$ cat src/rtl/usb_tx.sv
// USB full-speed packet transmitter: SYNC/PID/payload/CRC16 with NRZI, bit stuffing and EOP.
// Optional feature macro USB_TX_CRC16_EN: when defined, the CRC16 trailer is generated here.
module usb_tx (
    input  logic       clk,
    input  logic       rst,
    input  logic [2:0] TX_packet,
    input  logic [7:0] TX_packet_data,
    input  logic [6:0] buffer_occupancy,
    output logic       get_TX_packet_data,
    output logic       dp_out,
    output logic       dm_out,
    output logic       TX_transfer_active,
    output logic       TX_error
);

    typedef enum logic [3:0] {
        S_IDLE    = 4'd0,
        S_SYNC    = 4'd1,
        S_PID     = 4'd2,
        S_LOAD    = 4'd3,
        S_DATA    = 4'd4,
`ifdef USB_TX_CRC16_EN
        S_CRC_LO  = 4'd5,
        S_CRC_HI  = 4'd6,
`endif
        S_EOP_SE0 = 4'd7,
        S_EOP_J   = 4'd8
    } state_t;

    state_t      r_state;
    logic [2:0]  r_pkt;
    logic [6:0]  r_pop_left;
    logic [6:0]  r_tx_left;
    logic [7:0]  r_shift;
    logic [7:0]  r_fifo_byte;
    logic [3:0]  r_bit_cnt;
    logic [1:0]  r_cell;
    logic [2:0]  r_ones;
    logic        r_level;
    logic        r_pop;
    logic        r_pop_d;
    logic        r_dp;
    logic        r_dm;
    logic        r_active;
    logic        r_error;
`ifdef USB_TX_CRC16_EN
    logic [15:0] r_crc;

    // Reflected 0x8005 (0xA001), payload bits taken LSB first.
    function automatic logic [15:0] crc16_byte(input logic [15:0] crc, input logic [7:0] d);
        logic [15:0] c;
        c = crc;
        for (int i = 0; i < 8; i++)
            c = (c[0] ^ d[i]) ? ((c >> 1) ^ 16'hA001) : (c >> 1);
        return c;
    endfunction
`endif

    logic       w_is_data;
    logic       w_req_data;
    logic       w_req_valid;
    logic [3:0] w_pid;
    logic       w_cell_end;
    logic       w_stuff;
    logic       w_byte_end;
    state_t     w_next_state;
    logic [7:0] w_next_byte;
    logic       w_load_payload;
    logic [7:0] w_src;
    logic       w_bit;
    logic       w_new_level;

    assign w_is_data   = (r_pkt == 3'd1) || (r_pkt == 3'd2);
    assign w_req_data  = (TX_packet == 3'd1) || (TX_packet == 3'd2);
    assign w_req_valid = (TX_packet != 3'd0) && (TX_packet <= 3'd5)
                         && !(w_req_data && (buffer_occupancy > 7'd64));
    assign w_cell_end  = (r_cell == 2'd3);
    assign w_stuff     = (r_ones == 3'd6);
    assign w_byte_end  = (r_bit_cnt == 4'd8);
    assign w_src       = w_byte_end ? w_next_byte : r_shift;
    assign w_bit       = !w_stuff && w_src[0];
    // NRZI: a 0 (sent or stuffed) toggles the line, a 1 holds it.
    assign w_new_level = w_bit ? r_level : ~r_level;

    always_comb begin
        case (r_pkt)
            3'd1:    w_pid = 4'h3;
            3'd2:    w_pid = 4'hB;
            3'd3:    w_pid = 4'h2;
            3'd4:    w_pid = 4'hA;
            3'd5:    w_pid = 4'hE;
            default: w_pid = 4'h0;
        endcase
    end

    // Byte that follows the one currently on the wire, and the state that owns it.
    always_comb begin
        // NOTE: every combinational output gets a default first so no latch is inferred.
        w_next_state   = S_IDLE;
        w_next_byte    = 8'h00;
        w_load_payload = 1'b0;
        case (r_state)
            S_SYNC: begin
                w_next_state = S_PID;
                w_next_byte  = {~w_pid, w_pid};
            end
            S_PID, S_LOAD, S_DATA: begin
                if (!w_is_data) begin
                    w_next_state = S_EOP_SE0;
                end else if (r_tx_left != 7'd0) begin
                    w_next_state   = S_LOAD;
                    w_next_byte    = r_fifo_byte;
                    w_load_payload = 1'b1;
                end else begin
`ifdef USB_TX_CRC16_EN
                    w_next_state = S_CRC_LO;
                    w_next_byte  = ~r_crc[7:0];
`else
                    w_next_state = S_EOP_SE0;
`endif
                end
            end
`ifdef USB_TX_CRC16_EN
            S_CRC_LO: begin
                w_next_state = S_CRC_HI;
                w_next_byte  = ~r_crc[15:8];
            end
            S_CRC_HI: w_next_state = S_EOP_SE0;
`endif
            default: ;
        endcase
    end

    always_ff @(posedge clk) begin
        // NOTE: sequential state uses non-blocking assignments only.
        if (rst) begin
            r_state     <= S_IDLE;
            r_pkt       <= 3'd0;
            r_pop_left  <= 7'd0;
            r_tx_left   <= 7'd0;
            r_shift     <= 8'h00;
            r_fifo_byte <= 8'h00;
            r_bit_cnt   <= 4'd0;
            r_cell      <= 2'd0;
            r_ones      <= 3'd0;
            r_level     <= 1'b1;
            r_pop       <= 1'b0;
            r_pop_d     <= 1'b0;
            r_dp        <= 1'b1;
            r_dm        <= 1'b0;
            r_active    <= 1'b0;
            r_error     <= 1'b0;
`ifdef USB_TX_CRC16_EN
            r_crc       <= 16'hFFFF;
`endif
        end else begin
            r_error <= 1'b0;
            r_pop   <= 1'b0;
            r_pop_d <= r_pop;
            if (r_pop_d)
                r_fifo_byte <= TX_packet_data;
            case (r_state)
                S_IDLE: begin
                    r_level  <= 1'b1;
                    r_dp     <= 1'b1;
                    r_dm     <= 1'b0;
                    r_active <= 1'b0;
                    if (w_req_valid) begin
                        // First SYNC bit (a 0) goes out on this edge: J -> K.
                        r_pkt      <= TX_packet;
                        r_pop_left <= w_req_data ? buffer_occupancy : 7'd0;
                        r_tx_left  <= w_req_data ? buffer_occupancy : 7'd0;
                        r_state    <= S_SYNC;
                        r_level    <= 1'b0;
                        r_dp       <= 1'b0;
                        r_dm       <= 1'b1;
                        r_shift    <= 8'h40;
                        r_bit_cnt  <= 4'd1;
                        r_cell     <= 2'd0;
                        r_ones     <= 3'd0;
                        r_active   <= 1'b1;
`ifdef USB_TX_CRC16_EN
                        r_crc      <= 16'hFFFF;
`endif
                    end else if (TX_packet != 3'd0) begin
                        r_error <= 1'b1;
                    end
                end
                S_EOP_SE0: begin
                    r_cell <= r_cell + 2'd1;
                    if (w_cell_end) begin
                        r_bit_cnt <= r_bit_cnt + 4'd1;
                        if (r_bit_cnt == 4'd1) begin
                            r_state <= S_EOP_J;
                            r_dp    <= 1'b1;
                            r_dm    <= 1'b0;
                        end
                    end
                end
                S_EOP_J: begin
                    r_cell <= r_cell + 2'd1;
                    if (w_cell_end) begin
                        r_state   <= S_IDLE;
                        r_active  <= 1'b0;
                        r_bit_cnt <= 4'd0;
                    end
                end
                default: begin
                    r_cell <= r_cell + 2'd1;
                    if (r_state == S_LOAD) begin
                        // Prefetch the following byte while this one is serialised.
                        r_state <= S_DATA;
                        if (r_pop_left != 7'd0) begin
                            r_pop      <= 1'b1;
                            r_pop_left <= r_pop_left - 7'd1;
                        end
                    end else if (w_cell_end) begin
                        if (!w_stuff && w_byte_end && (w_next_state == S_EOP_SE0)) begin
                            r_state   <= S_EOP_SE0;
                            r_dp      <= 1'b0;
                            r_dm      <= 1'b0;
                            r_bit_cnt <= 4'd0;
                        end else begin
                            r_level <= w_new_level;
                            r_dp    <= w_new_level;
                            r_dm    <= ~w_new_level;
                            r_ones  <= w_bit ? (r_ones + 3'd1) : 3'd0;
                            if (!w_stuff) begin
                                r_shift   <= {1'b0, w_src[7:1]};
                                r_bit_cnt <= w_byte_end ? 4'd1 : (r_bit_cnt + 4'd1);
                                if (w_byte_end) begin
                                    r_state <= w_next_state;
                                    if (w_load_payload) begin
                                        r_tx_left <= r_tx_left - 7'd1;
`ifdef USB_TX_CRC16_EN
                                        r_crc     <= crc16_byte(r_crc, r_fifo_byte);
`endif
                                    end
                                    if ((r_state == S_SYNC) && (r_pop_left != 7'd0)) begin
                                        r_pop      <= 1'b1;
                                        r_pop_left <= r_pop_left - 7'd1;
                                    end
                                end
                            end
                        end
                    end
                end
            endcase
        end
    end

    assign get_TX_packet_data = r_pop;
    assign dp_out             = r_dp;
    assign dm_out             = r_dm;
    assign TX_transfer_active = r_active;
    assign TX_error           = r_error;

endmodule

$ cat config.mk
export PLATFORM = asap7
export DESIGN_NAME = usb_tx
export DESIGN_NICKNAME = d
export VERILOG_FILES = /design/src/rtl/usb_tx.sv
export SDC_FILE = /design/constraint.sdc
export NUM_CORES = 1
export LEC_CHECK = 0
export ABC_AREA = 1
export BUFFER_PORTS_ARGS = -buffer_cell BUFx2_ASAP7_75t_R
export CAP_MARGIN = 20
export CORE_AREA = 1 1 11 11.2
export CORNER = WC
export DETAILED_ROUTE_END_ITERATION = 10
export DIE_AREA = 0 0 12 12.2
export PLACE_DENSITY_LB_ADDON = 0.25
export REMOVE_ABC_BUFFERS = 1
export SLEW_MARGIN = 25
export SYNTH_ARGS = -nofsm -noshare
export SYNTH_HDL_FRONTEND = slang
export SYNTH_SLANG_ARGS = --single-unit
$ cat constraint.sdc
# times in ps, capacitances in fF
create_clock -name clk -period 500 [get_ports clk]
set_clock_uncertainty 20 [all_clocks]
set_input_delay 25 -clock clk [delete_from_list [all_inputs] [get_ports clk]]
set_output_delay 25 -clock clk [all_outputs]
set_load 10 [all_outputs]
# Word-level counts from Yosys, hierarchy flattened
# Index checks and enable logic that the tools add are counted.
# classes
n_bitwise	6
order_cmp	2
add_sub_neg	5
n_reduce_logical	37
eq_ne	32
muxes	88
# ops
cell	n
$mux 7	15
$mux 8	8
$mux 4	15
$pmux 8 s2	2
$mux 1	28
$pmux 7 s2	2
$pmux 4 s3	2
$mux 3	7
$pmux 4 s5	1
$reduce_and 8->1	2
$reduce_bool 7->1	2
$sub 7x1->7 const B	2
$eq 4x3->1 const B	3
$pmux 3 s2	2
$reduce_and 6->1	2
$reduce_bool 3->1	4
$reduce_and 5->1	2
$eq 3x2->1 const B	3
$eq 3x3->1 const B	3
$ne 3x1->1 const B	3
$eq 4x1->1 const B	2
$eq 4x2->1 const B	2
$eq 4x4->1 const B	2
$ne 2x2->1 const B	4
other kinds (29)	52
# totals
input_bits	20
ff_bits	53
wordCells	186
out_inout_bits	5

# Depth between registers and ports, before layout
# Gate-level depths: netlist of the first run.
# logic_depth
ltp_word	12
mapped_depth	12
depth_no_buf	11

# Worst setup path after synthesis of the first run
# OpenSTA, ideal clock, no wires.
# synth_timing
path_kind	flip-flop to flip-flop
start	reg r_state[0]
end	reg r_pop_left[5]
synth_period_minus_slack_ps	500.5
t_arrival_ps	450.5
stages_incl_launch_ff	12
required_ps	450.0
setup_slack_ps	-0.5
setup_ps	30.0
n_path_buf	1
path_cell_list	DFFHQNx1 -> NOR2x1 -> NAND2x1 -> NAND3x2 -> NAND2x2 -> NOR2x1 -> INVx1 -> AO21x2 -> NAND2x2 -> BUFx6f -> AND2x2 -> NOR2x2
# synth_between
elab_chain_len	7
elab_cells_between_ends	24
cone_classes	eq/ne (11); mux (3); bitwise (1); reduce/logical (9)
# synth_lines
item	line	source
start, declared	30	state_t r_state;
start signal, assigned	232	r_state <= w_next_state;
$eq 4x2->1 (tied with other cells)	102, 210	
$reduce_or 3->1	102	case (r_state)
$pmux 3 s2	102	
$eq 4x3->1	218	if (!w_stuff && w_byte_end && (w_next_state == S_EOP_SE0)) begin
$logic_and 1x1->1	218	
$ne 3x2->1 (no source line)	n/a	
$reduce_and 8->1 (no source line)	n/a	
end signal, assigned	171	r_pop_left <= w_req_data ? buffer_occupancy : 7'd0;
end signal, assigned	215	r_pop_left <= r_pop_left - 7'd1;
end signal, assigned	241	r_pop_left <= r_pop_left - 7'd1;
end, declared	32	logic [6:0] r_pop_left;
# Several ways; a longest one is shown, not always the timed one.
# A chain may end at the register's enable or synchronous reset.

# Worst setup path in the final report of the first run
# layout_timing
start	reg r_state[1]
end	reg r_tx_left[6]
# layout_between
elab_chain_len	7
elab_cells_between_ends	23
cone_classes	eq/ne (11); mux (3); bitwise (1); reduce/logical (8)
# layout_lines
item	line	source
$eq 4x2->1 (tied with other cells)	102, 210	
$reduce_or 3->1	102	
$pmux 3 s2	102	
$eq 4x3->1	218	
$logic_and 1x1->1	218	
$ne 2x1->1 (no source line)	n/a	
$reduce_and 8->1 (no source line)	n/a	
end signal, assigned	172	r_tx_left <= w_req_data ? buffer_occupancy : 7'd0;
end signal, assigned	234	r_tx_left <= r_tx_left - 7'd1;
end, declared	33	logic [6:0] r_tx_left;
# Several ways; a longest one is shown, not always the timed one.

==> results by group, run 1 <==
Route
  – DRC: 0
  – Routed wire length: 1009 um
  – First-pass iteration count of the detailed router: 4
  – Vias: between 3000 and 4000
  – WL/cell: between 1.5 and 2 um
  – Wire length on M4: 56 um
  – Vias/cell: about 6.4
  – First DRT Iteration DRCs: 70
  – M2 wire length: between 400 and 500 um
  – Routed wl M3: approximately 530 um
  – DRT antenna net count: 0

Power
  – Comb power frac: between 70% and 80%
  – Sw power: between 400 and 500 uW
  – Leakage: 0.7752 uW
  – Part of the power in the clock network: between 7 and 8%
  – Switching Share: 48.29%
  – Pint: 436.2 uW
  – Ratio of total power to cell area: ~13000 nW/um^2
  – Sequential power share: roughly a fifth
  – Worst VDD drop: 5.836 mV

Layout
  – Area growth syn-to-layout: 18.61%
  – Sequential cell area: between 15 and 20 sq um
  – Number of diodes: 0
  – FILL cells: around 540
  – Fraction of layout cells with a size suffix above 1: 40.82%
  – Multi-input logic area: 34.20 sq um
  – Post-layout util: approximately 64%
  – Layout Nets: approximately 560
  – Most frequent cells in the layout: 103 x BUFx2, 54 x NAND2x1, 52 x DFFHQNx1
  – Commonest non-fill, non-tap cell in the layout: BUFx2

Setup path
  – Req. time, crit path: roughly 550 ps
  – CP Data Arrival Time: 535 ps
  – Setup Crit Path Kind: flip-flop to flip-flop
  – Critical path fanouts, max: 7
  – Crit path capture type: flip-flop
  – Critical path launch point type: flip-flop

Clock tree
  – Htree depth: 2
  – Skew-Pair Late Insertion Delay: a little over 90 ps
  – Num Clock Sinks: 52
  – CTS tree: built
  – Clock slew at reported path FFs: around 75 ps
  – Max clock buf depth: 2
  – CTS Root Cell: BUFx2
  – TritonCTS Buffers: 5

Synth
  – Synth Warn #: 1
  – Netlist cell types: 33
  – Cells after Synth: 450
  – Synthesis-stage register bit count: 52
  – Seq/Total Area, Yosys: 28.21%
  – Synthesized area: approximately 54 sq um
  – Mean post-synth cell area: 0.1195 sq um

Placement
  – Input/output buffers: 24
  – Post-DP HPWL: between 700 and 800 um
  – Dpl ws: about 4.8 ps
  – GP Congestion: 0.5552

STA
  – Final worst path period share: between 90 and 100%
  – RSZ-0062 raised after global routing: false
  – Slew @ Worst Pin: just under 200 ps
  – Tmin final: ~490 ps
  – Hold Violations, Final: 0
  – Fmax: 2054 MHz
  – Final Max Slew Viols: 0
  – Final setup fails: 0
  – Worst setup margin: about 13 ps
  – Max_slew headroom: 37.82%

Floorplan
  – Core footprint: approximately 99 sq um
  – DIE AREA: between 100 and 150 sq um
  – # rows: 37
  – Die Span X: approximately 12 um
  – Die H: 12.20 um
  – Initial core utilization: 54.16%
  – Ports: 25

Job
  – Max_cap viols: 0

Global routing
  – Gr usage total: 8.394%
  – Pin count of the biggest net entering global routing: 29
  – First-pass GRT wire length: 1649 um
  – Total gr overflow: 0
  – Vias in the first global route: between 3000 and 4000

Outcome
  – Outcome: finished, final reports clean

Worst hold path
  – Hold WC Path Type: input pin to flip-flop
==> logic make-up (layout without fill, tap and decap cells) <==
family	count (synthesis)	count (layout)	share of synthesized area, %
XOR/XNOR	12	12	3.580
buffers and inverters	86	174	9.384
AND/OR/NAND/NOR	171	172	32.71
flip-flops	52	52	28.21
AO/OA/AOI/OAI	129	129	26.12
==> power groups by stage <==
stage	logic, uW	registers (uW)	clock network (uW)
2_1_floorplan	456	172	0
3_3_place_gp	551	167	0
3_5_place_dp	554	168	0
4_1_cts	565	163	64.3
5_1_grt	643	165	67.3
6_report	618	163	63.7
==> state kept, by name (all words and copies together) (netlist names), 2 cells and up <==
name,cells
r_tx_left,7
r_pkt,3
r_shift,7
r_pop_left,7
r_ones,3
r_state,4
r_cell,2
r_bit_cnt,4
r_fifo_byte,8
==> final timing paths <==
path,from,cells after the start,to,slack [ps]
setup / recovery,r_state[1],10,r_tx_left[6],13
hold / removal,rst,5,r_state[3],14
setup reg to reg,r_state[1],10,r_tx_left[6],13
hold reg to reg,get_TX_packet_data,1,r_pop_d,49
==> layout make-up <==
cell class              count  area share [%]
flip-flops and latches     52           23.78
clock buffers               7           1.578
multi-input cells         313           53.65
inverters                  56           4.139
well taps                  74           3.384
repair buffers            110           13.35
clock inverters             1          0.1143
==> metal layers <==
| layer | track usage [%] | share of wire (%) |
|---|---|---|
| M2 | 18.93 | 40 |
| M7 | 0 | 0 |
| M5 | 1.658 | 1.4 |
| M6 | 0 | 0 |
| M4 | 1.631 | 5.6 |
| M3 | 18.22 | 53 |
==> Yosys cell counts <==
| master | number | area [sq um] |
|---|---|---|
| INVx3 | 1 | 0.07290 |
| XOR2x2 | 9 | 1.443 |
| AND3x1 | 17 | 1.487 |
| INVx2 | 3 | 0.1750 |
| AO21x1 | 33 | 2.887 |
| NOR2x1 | 33 | 2.887 |
| INVx1 | 52 | 2.274 |
| BUFx12f | 1 | 0.2624 |
| BUFx3 | 2 | 0.1750 |
| AND2x4 | 3 | 0.4374 |
| AND2x2 | 17 | 1.487 |
| NOR3x2 | 1 | 0.2916 |
| AOI22x1 | 3 | 0.4374 |
| OAI22x1 | 1 | 0.1458 |
| OR2x2 | 3 | 0.2624 |
| NOR2x2 | 6 | 0.8748 |
| OR3x1 | 7 | 0.6124 |
| NAND3x2 | 1 | 0.2916 |
| AO21x2 | 1 | 0.1021 |
| OAI21x1 | 26 | 3.033 |
| NAND3x1 | 18 | 2.887 |
| XNOR2x2 | 3 | 0.4811 |
| AOI211x1 | 2 | 0.3499 |
| DFFHQNx1 | 52 | 15.16 |
| BUFx2 | 25 | 1.823 |
| AND4x1 | 2 | 0.2041 |
| BUFx4f | 1 | 0.1166 |
| NAND2x2 | 6 | 0.8748 |
| BUFx6f | 1 | 0.1458 |
| OA21x2 | 18 | 1.837 |
| OA211x2 | 14 | 1.633 |
| AOI21x1 | 31 | 3.616 |
| NAND2x1 | 57 | 4.986 |
==> through the flow <==
step	hold slack, ps	instances	power, uW	setup TNS [ps]	instance area [sq um]
2_1_floorplan	-3.678	420	628.1	-2486	51.23
3_3_place_gp	50.02	553	718.3	0	57.82
3_5_place_dp	48.64	553	721.9	0	57.82
4_1_cts	0.8306	598	792.5	0	61.75
5_1_grt	11.62	613	875.4	0	63.76
6_report	14.36	613	845.0	0	63.76
==> critical path: stages, from the launching register on <==
cell and delay, ps:
DFFHQNx1 101, BUFx3 48, NOR2x2 25, NAND2x2 26
NAND3x2 33, NAND2x2 21, OAI21x1 55, NOR3x2 57
INVx4 34, OAI21x1 21, AOI21x1 19
==> timing repair <==
item,in CTS,in global routing
setup buffers,1,12
hold buffers,36,2
setup endpoints to repair,11,34
gates resized for setup,5,26
hold endpoints to repair,21,2
pin swaps,1,14
cloned,0,1
Note: power is estimated with default switching activity, not from simulation.
==> inputs of run 2 (changes only) <==
--- a/config.mk
+++ b/config.mk
@@ -8,10 +8,10 @@
 export ABC_AREA = 1
 export BUFFER_PORTS_ARGS = -buffer_cell BUFx2_ASAP7_75t_R
 export CAP_MARGIN = 20
-export CORE_AREA = 1 1 11 11.2
+export CORE_AREA = 1 1 10.2 10.4
 export CORNER = WC
 export DETAILED_ROUTE_END_ITERATION = 10
-export DIE_AREA = 0 0 12 12.2
+export DIE_AREA = 0 0 11.2 11.4
 export PLACE_DENSITY_LB_ADDON = 0.25
 export REMOVE_ABC_BUFFERS = 1
 export SLEW_MARGIN = 25
==> constraint.sdc (replaced) <==
# times in ps, capacitances in fF
create_clock -name clk -period 570 [get_ports clk]
set_clock_uncertainty 20 [all_clocks]
set_input_delay 28.5 -clock clk [delete_from_list [all_inputs] [get_ports clk]]
set_output_delay 28.5 -clock clk [all_outputs]
set_load 10 [all_outputs]
==> results by group, run 2 (synthesis gave the netlist of run 1 again) <==
Outcome
  – Outcome: finished with violations
  – Violated checks: negative hold slack

STA
  – Slew @ Worst Pin: approximately 200 ps
  – Fmax: ~1800 MHz
  – Final setup fails: 0
  – Final worst path period share: roughly 96%
  – Worst setup margin: between 20 and 25 ps
  – RSZ-0062 raised after global routing: false
  – Worst hold slack: -0.5434 ps
  – Tmin final: 547.1 ps
  – Max_slew headroom: a little under two fifths
  – Hold Violations, Final: 1
  – Setup tns final: 0 ps
  – Final Max Slew Viols: 0

Clock tree
  – Num Clock Sinks: 52
  – TritonCTS Buffers: 5
  – CTS tree: built
  – Max clock buf depth: 2
  – Clock slew at reported path FFs: roughly 84 ps
  – Skew-Pair Late Insertion Delay: about 95 ps
  – CTS Root Cell: BUFx2
  – Htree depth: 2

Layout
  – Non-filler instance count after layout: around 570
  – Multi-input logic area: 33.55 sq um
  – Fraction of layout cells with a size suffix above 1: about a third
  – FILL cells: 448
  – Sequential cell area: about 15 sq um
  – Most frequent cells in the layout: 73 x BUFx2, 57 x NAND2x1, 52 x DFFHQNx1
  – Max reg flops: 8
  – Top reg by flops: r_fifo_byte
  – Layout Nets: ~520
  – Area growth syn-to-layout: 9.982%
  – Number of diodes: 0
  – Finished Cell Area: 59.12 sq um
  – Commonest non-fill, non-tap cell in the layout: BUFx2

Power
  – Leakage: just under 0.7 uW
  – Worst VDD drop: 4.012 mV
  – Ratio of total power to cell area: between 10000 and 15000 nW/um^2
  – Power Total: between 600 and 700 uW

Floorplan
  – Core footprint: 83.78 sq um
  – Die Span X: about 11 um
  – # rows: 34
  – Initial core utilization: roughly 64%
  – Ports: 25
  – DIE AREA: 127.7 sq um
  – Die H: 11.40 um

Route
  – Vias: between 3000 and 4000
  – DRC: 0
  – First-pass iteration count of the detailed router: 4
  – First DRT Iteration DRCs: between 100 and 150
  – Vias/cell: between 6 and 7
  – DRT antenna net count: 0
  – Routed wire length: 965 um
  – WL/cell: 1.705 um

Global routing
  – Pin count of the biggest net entering global routing: 29
  – Total gr overflow: 0
  – Gr usage total: 9.466%
  – First-pass GRT wire length: roughly 1600 um
  – Vias in the first global route: about 3600

Placement
  – Input/output buffers: 24
  – Placed cell count: between 500 and 600
  – GP Congestion: approximately 0.55
  – Dpl ws: around 26 ps
  – Post-DP HPWL: 711.7 um
  – Placed cell areas: 55.80 sq um

Setup path
  – CP Data Arrival Time: roughly 600 ps
  – Crit path capture type: flip-flop
  – Critical path fanouts, max: 5
  – Req. time, crit path: slightly above 600 ps
  – Critical path launch point type: flip-flop
  – Setup Crit Path Kind: flip-flop to flip-flop

Worst hold path
  – Hold WC Path Type: input pin to flip-flop

Job
  – Max_cap viols: 0
-- run 2: layer usage --
layer  GRT usage [%]  vias to the layer above  wire length, um
M3             20.18                      190              507
M6                 0                        0                0
M4             2.064                       24               71
M1                 -                     1552                -
M2             21.33                     2032              364
M5             2.070                        0               22
M7                 0                        -                0
-- run 2: worst paths after layout --
| kind | start | endpoint | slack, ps | depth (start not counted) |
|---|---|---|---|---|
| max | r_state[1] | r_ones[0] | 23 | 10 |
| max reg2reg | r_state[1] | r_ones[0] | 23 | 10 |
| min | buffer_occupancy[3] | r_pop_left[3] | -0.5 | 6 |
| min reg2reg | get_TX_packet_data | r_pop_d | 55 | 1 |
-- run 2: area by class of cell --
type	instances	area share [%]
Clock inverter	3	0.5672
Clock buffer	5	0.6165
Inverter	56	4.291
Timing Repair Buffer	70	8.779
Tap cell	68	3.354
Sequential cell	52	25.65
Multi-Input combinational cell	312	56.74
-- run 2: report_power, final --
part / total (uW) / internal [uW] / switching [uW]
Clock: 42.3 / 10.7 / 31.6
Sequential: 146 / 126 / 19.7
Combinational: 465 / 181 / 283
-- run 2: worst max-delay path, cell delays in order (launching register included) --
cell      delay [ps]
DFFHQNx1         106
BUFx2             51
NOR2x1            33
NAND2x1           41
NAND3x2           53
NAND2x2           25
OAI21x1           48
INVx1             37
NAND2x2           36
OA21x2            42
OA21x2            32
-- run 2: what timing repair did --
| action | 4_1_cts | 5_1_grt |
|---|---|---|
| resized for setup | 0 | 0 |
| setup endpoints to repair | 0 | 6 |
| hold buffers | 26 | 9 |
| setup buffers | 0 | 1 |
| endpoints found under the hold margin | 26 | 9 |
-- run 2: through the flow --
stage	utilization (%)	hold slack (ps)
final	70.57	-0.5434
after global routing	70.57	1.216
after CTS	69.70	0.05480
after detailed placement	66.60	62.53
after global placement	66.60	64.08
after floorplan	-	-0.1785
==> inputs of run 3 (changes only) <==
--- a/config.mk
+++ b/config.mk
@@ -8,10 +8,10 @@
 export ABC_AREA = 1
 export BUFFER_PORTS_ARGS = -buffer_cell BUFx2_ASAP7_75t_R
 export CAP_MARGIN = 20
-export CORE_AREA = 1 1 10.2 10.4
+export CORE_AREA = 1 1 11 11.2
 export CORNER = WC
 export DETAILED_ROUTE_END_ITERATION = 10
-export DIE_AREA = 0 0 11.2 11.4
+export DIE_AREA = 0 0 12 12.2
 export PLACE_DENSITY_LB_ADDON = 0.25
 export REMOVE_ABC_BUFFERS = 1
 export SLEW_MARGIN = 25
==> results by group, run 3 (synthesis gave the netlist of run 1 again) <==
STA
  – Hold Violations, Final: 0
  – Max_slew headroom: between 30% and 40%
  – Final setup fails: 0
  – Final worst path period share: roughly 95%
  – Slew @ Worst Pin: between 200 and 250 ps
  – Fmax: roughly 1900 MHz
  – Final Max Slew Viols: 0
  – Setup tns final: 0 ps
  – Tmin final: between 500 and 600 ps
  – RSZ-0062 raised after global routing: false
  – Worst setup margin: 31.02 ps

Layout
  – FILL cells: between 500 and 600
  – Top reg by flops: r_fifo_byte
  – Layout Nets: 515
  – Fraction of layout cells with a size suffix above 1: around 33%
  – Max reg flops: 8
  – Multi-input logic area: between 30 and 40 sq um
  – Non-filler instance count after layout: 570
  – Most frequent cells in the layout: 71 x BUFx2, 57 x NAND2x1, 52 x DFFHQNx1
  – Number of diodes: 0
  – Commonest non-fill, non-tap cell in the layout: BUFx2
  – Area growth syn-to-layout: 11.20%
  – Sequential cell area: roughly 15 sq um

Power
  – Worst VDD drop: 6.519 mV
  – Sw power: 332.9 uW
  – Leakage: about 0.69 uW
  – Sequential power share: 21.8%
  – Power Total: ~670 uW
  – Ratio of total power to cell area: 11170 nW/um^2
  – Comb power frac: between 60% and 70%
  – Part of the power in the clock network: 8.7%
  – Switching Share: between 40% and 50%
  – Pint: 334.1 uW

Clock tree
  – TritonCTS Buffers: 5
  – CTS Root Cell: BUFx2
  – Setup Fix Bufs, Post-CTS: 0
  – Clock slew at reported path FFs: about 75 ps
  – Skew-Pair Late Insertion Delay: between 90 and 100 ps
  – CTS tree: built
  – Htree depth: 2
  – Num Clock Sinks: 52
  – Max clock buf depth: 2

Setup path
  – Critical path launch point type: flip-flop
  – Worst reg2reg endpoint: r_bit_cnt[2]
  – Register-to-register setup slack: about 31 ps
  – Worst path slowest cell: DFFHQNx1
  – Req. time, crit path: 623 ps
  – Critical path fanouts, max: 24
  – CP Data Arrival Time: slightly below 600 ps
  – Crit path largest cell delay: 101 ps
  – CP dominant cell by count: AND2x4
  – Setup Crit Path Kind: flip-flop to flip-flop
  – Crit path capture type: flip-flop
  – RR Startpoint: r_state[1]
  – CP cell instances: AND2x4, AND2x4, INVx2, BUFx6f, OAI21x1, INVx1, NAND2x1, AND2x2, OA21x2
  – Reg2reg path depth: 9

Floorplan
  – Die H: 12.20 um
  – Initial core utilization: roughly 54%
  – Die Span X: roughly 12 um
  – Core footprint: 99.26 sq um
  – Ports: 25
  – # rows: 37
  – DIE AREA: 146.4 sq um

Route
  – Vias/cell: between 6 and 7
  – Routed wl M3: about 490 um
  – DRC: 0
  – First-pass iteration count of the detailed router: 3
  – First DRT Iteration DRCs: 48
  – WL/cell: about 1.7 um
  – Top sig layer: M5
  – Routed wire length: approximately 960 um
  – Vias: ~3700
  – DRT antenna net count: 0
  – Wire length on M4: 50 um
  – M2 wire length: 406 um

Placement
  – Input/output buffers: 24
  – Post-DP HPWL: ~700 um
  – GP Congestion: roughly 0.54
  – Dpl ws: around 45 ps
  – Placed cell count: about 530

Global routing
  – Gr usage total: under 10%
  – Total gr overflow: 0
  – Vias in the first global route: about 3600
  – Pin count of the biggest net entering global routing: 29
  – First-pass GRT wire length: 1622 um

Worst hold path
  – Hold Crit Depth: 5
  – Hold WC Path Type: input pin to flip-flop
  – Hold Path End: r_pop_left[4]
  – Hold Startpoint: buffer_occupancy[4]

Outcome
  – Outcome: finished, final reports clean

Job
  – Max_cap viols: 0
run 3: how the worst max path moves through the flow:
stage                             from             to  slack (ps)  cells after the start
after global placement      r_state[1]      r_ones[0]          46                     10
after CTS                 r_tx_left[0]  r_pop_left[5]          30                     11
after floorplan             r_state[0]   r_tx_left[0]         -45                     10
final                       r_state[1]   r_bit_cnt[2]          31                      9
after detailed placement    r_state[0]  r_pop_left[5]          45                     11
after global routing      r_tx_left[0]  r_pop_left[5]          11                     11
run 3: per-layer routing:
metal	global-route usage [%]	vias to the layer above
M1	-	1548
M2	19.11	2056
M3	17.49	122
M4	1.871	17
M5	1.630	0
M6	0	0
M7	0	-
run 3: per-stage QoR:
stage	utilization, %	instance area, sq um	hold WS [ps]
finish	60.22	59.78	2.858
CTS	59.86	59.41	0.05411
global placement	56.32	55.90	51.43
global route	60.22	59.78	0.2135
floorplan	-	51.23	-0.1785
detailed placement	56.32	55.90	52.45
run 3: final cells by class:
cell class | instances | area share (%)
repair buffers | 68 | 8.439
flip-flops and latches | 52 | 25.37
well taps | 74 | 3.610
multi-input cells | 312 | 56.12
inverters | 56 | 4.244
clock buffers | 7 | 1.683
clock inverters | 1 | 0.5366
run 3: power by group through the flow:
stage	clock network (uW)	registers, uW	logic, uW
final	57.9	146	464
after global routing	61.0	148	487
after CTS	58.6	146	464
after detailed placement	0	150	459
after global placement	0	149	456
after floorplan	0	151	400
run 3: what timing repair did:
item / CTS / global route
hold buffers: 30 / 5
resized for setup: 0 / 0
endpoints found under the hold margin: 21 / 5
run 3: worst max-delay path, delay by kind of cell, from the launching register on:
family | cells | cell delay, ps
AND/OR/NAND/NOR | 4 | 189
flip-flops | 1 | 101
buffers and inverters | 3 | 133
AO/OA/AOI/OAI | 2 | 67
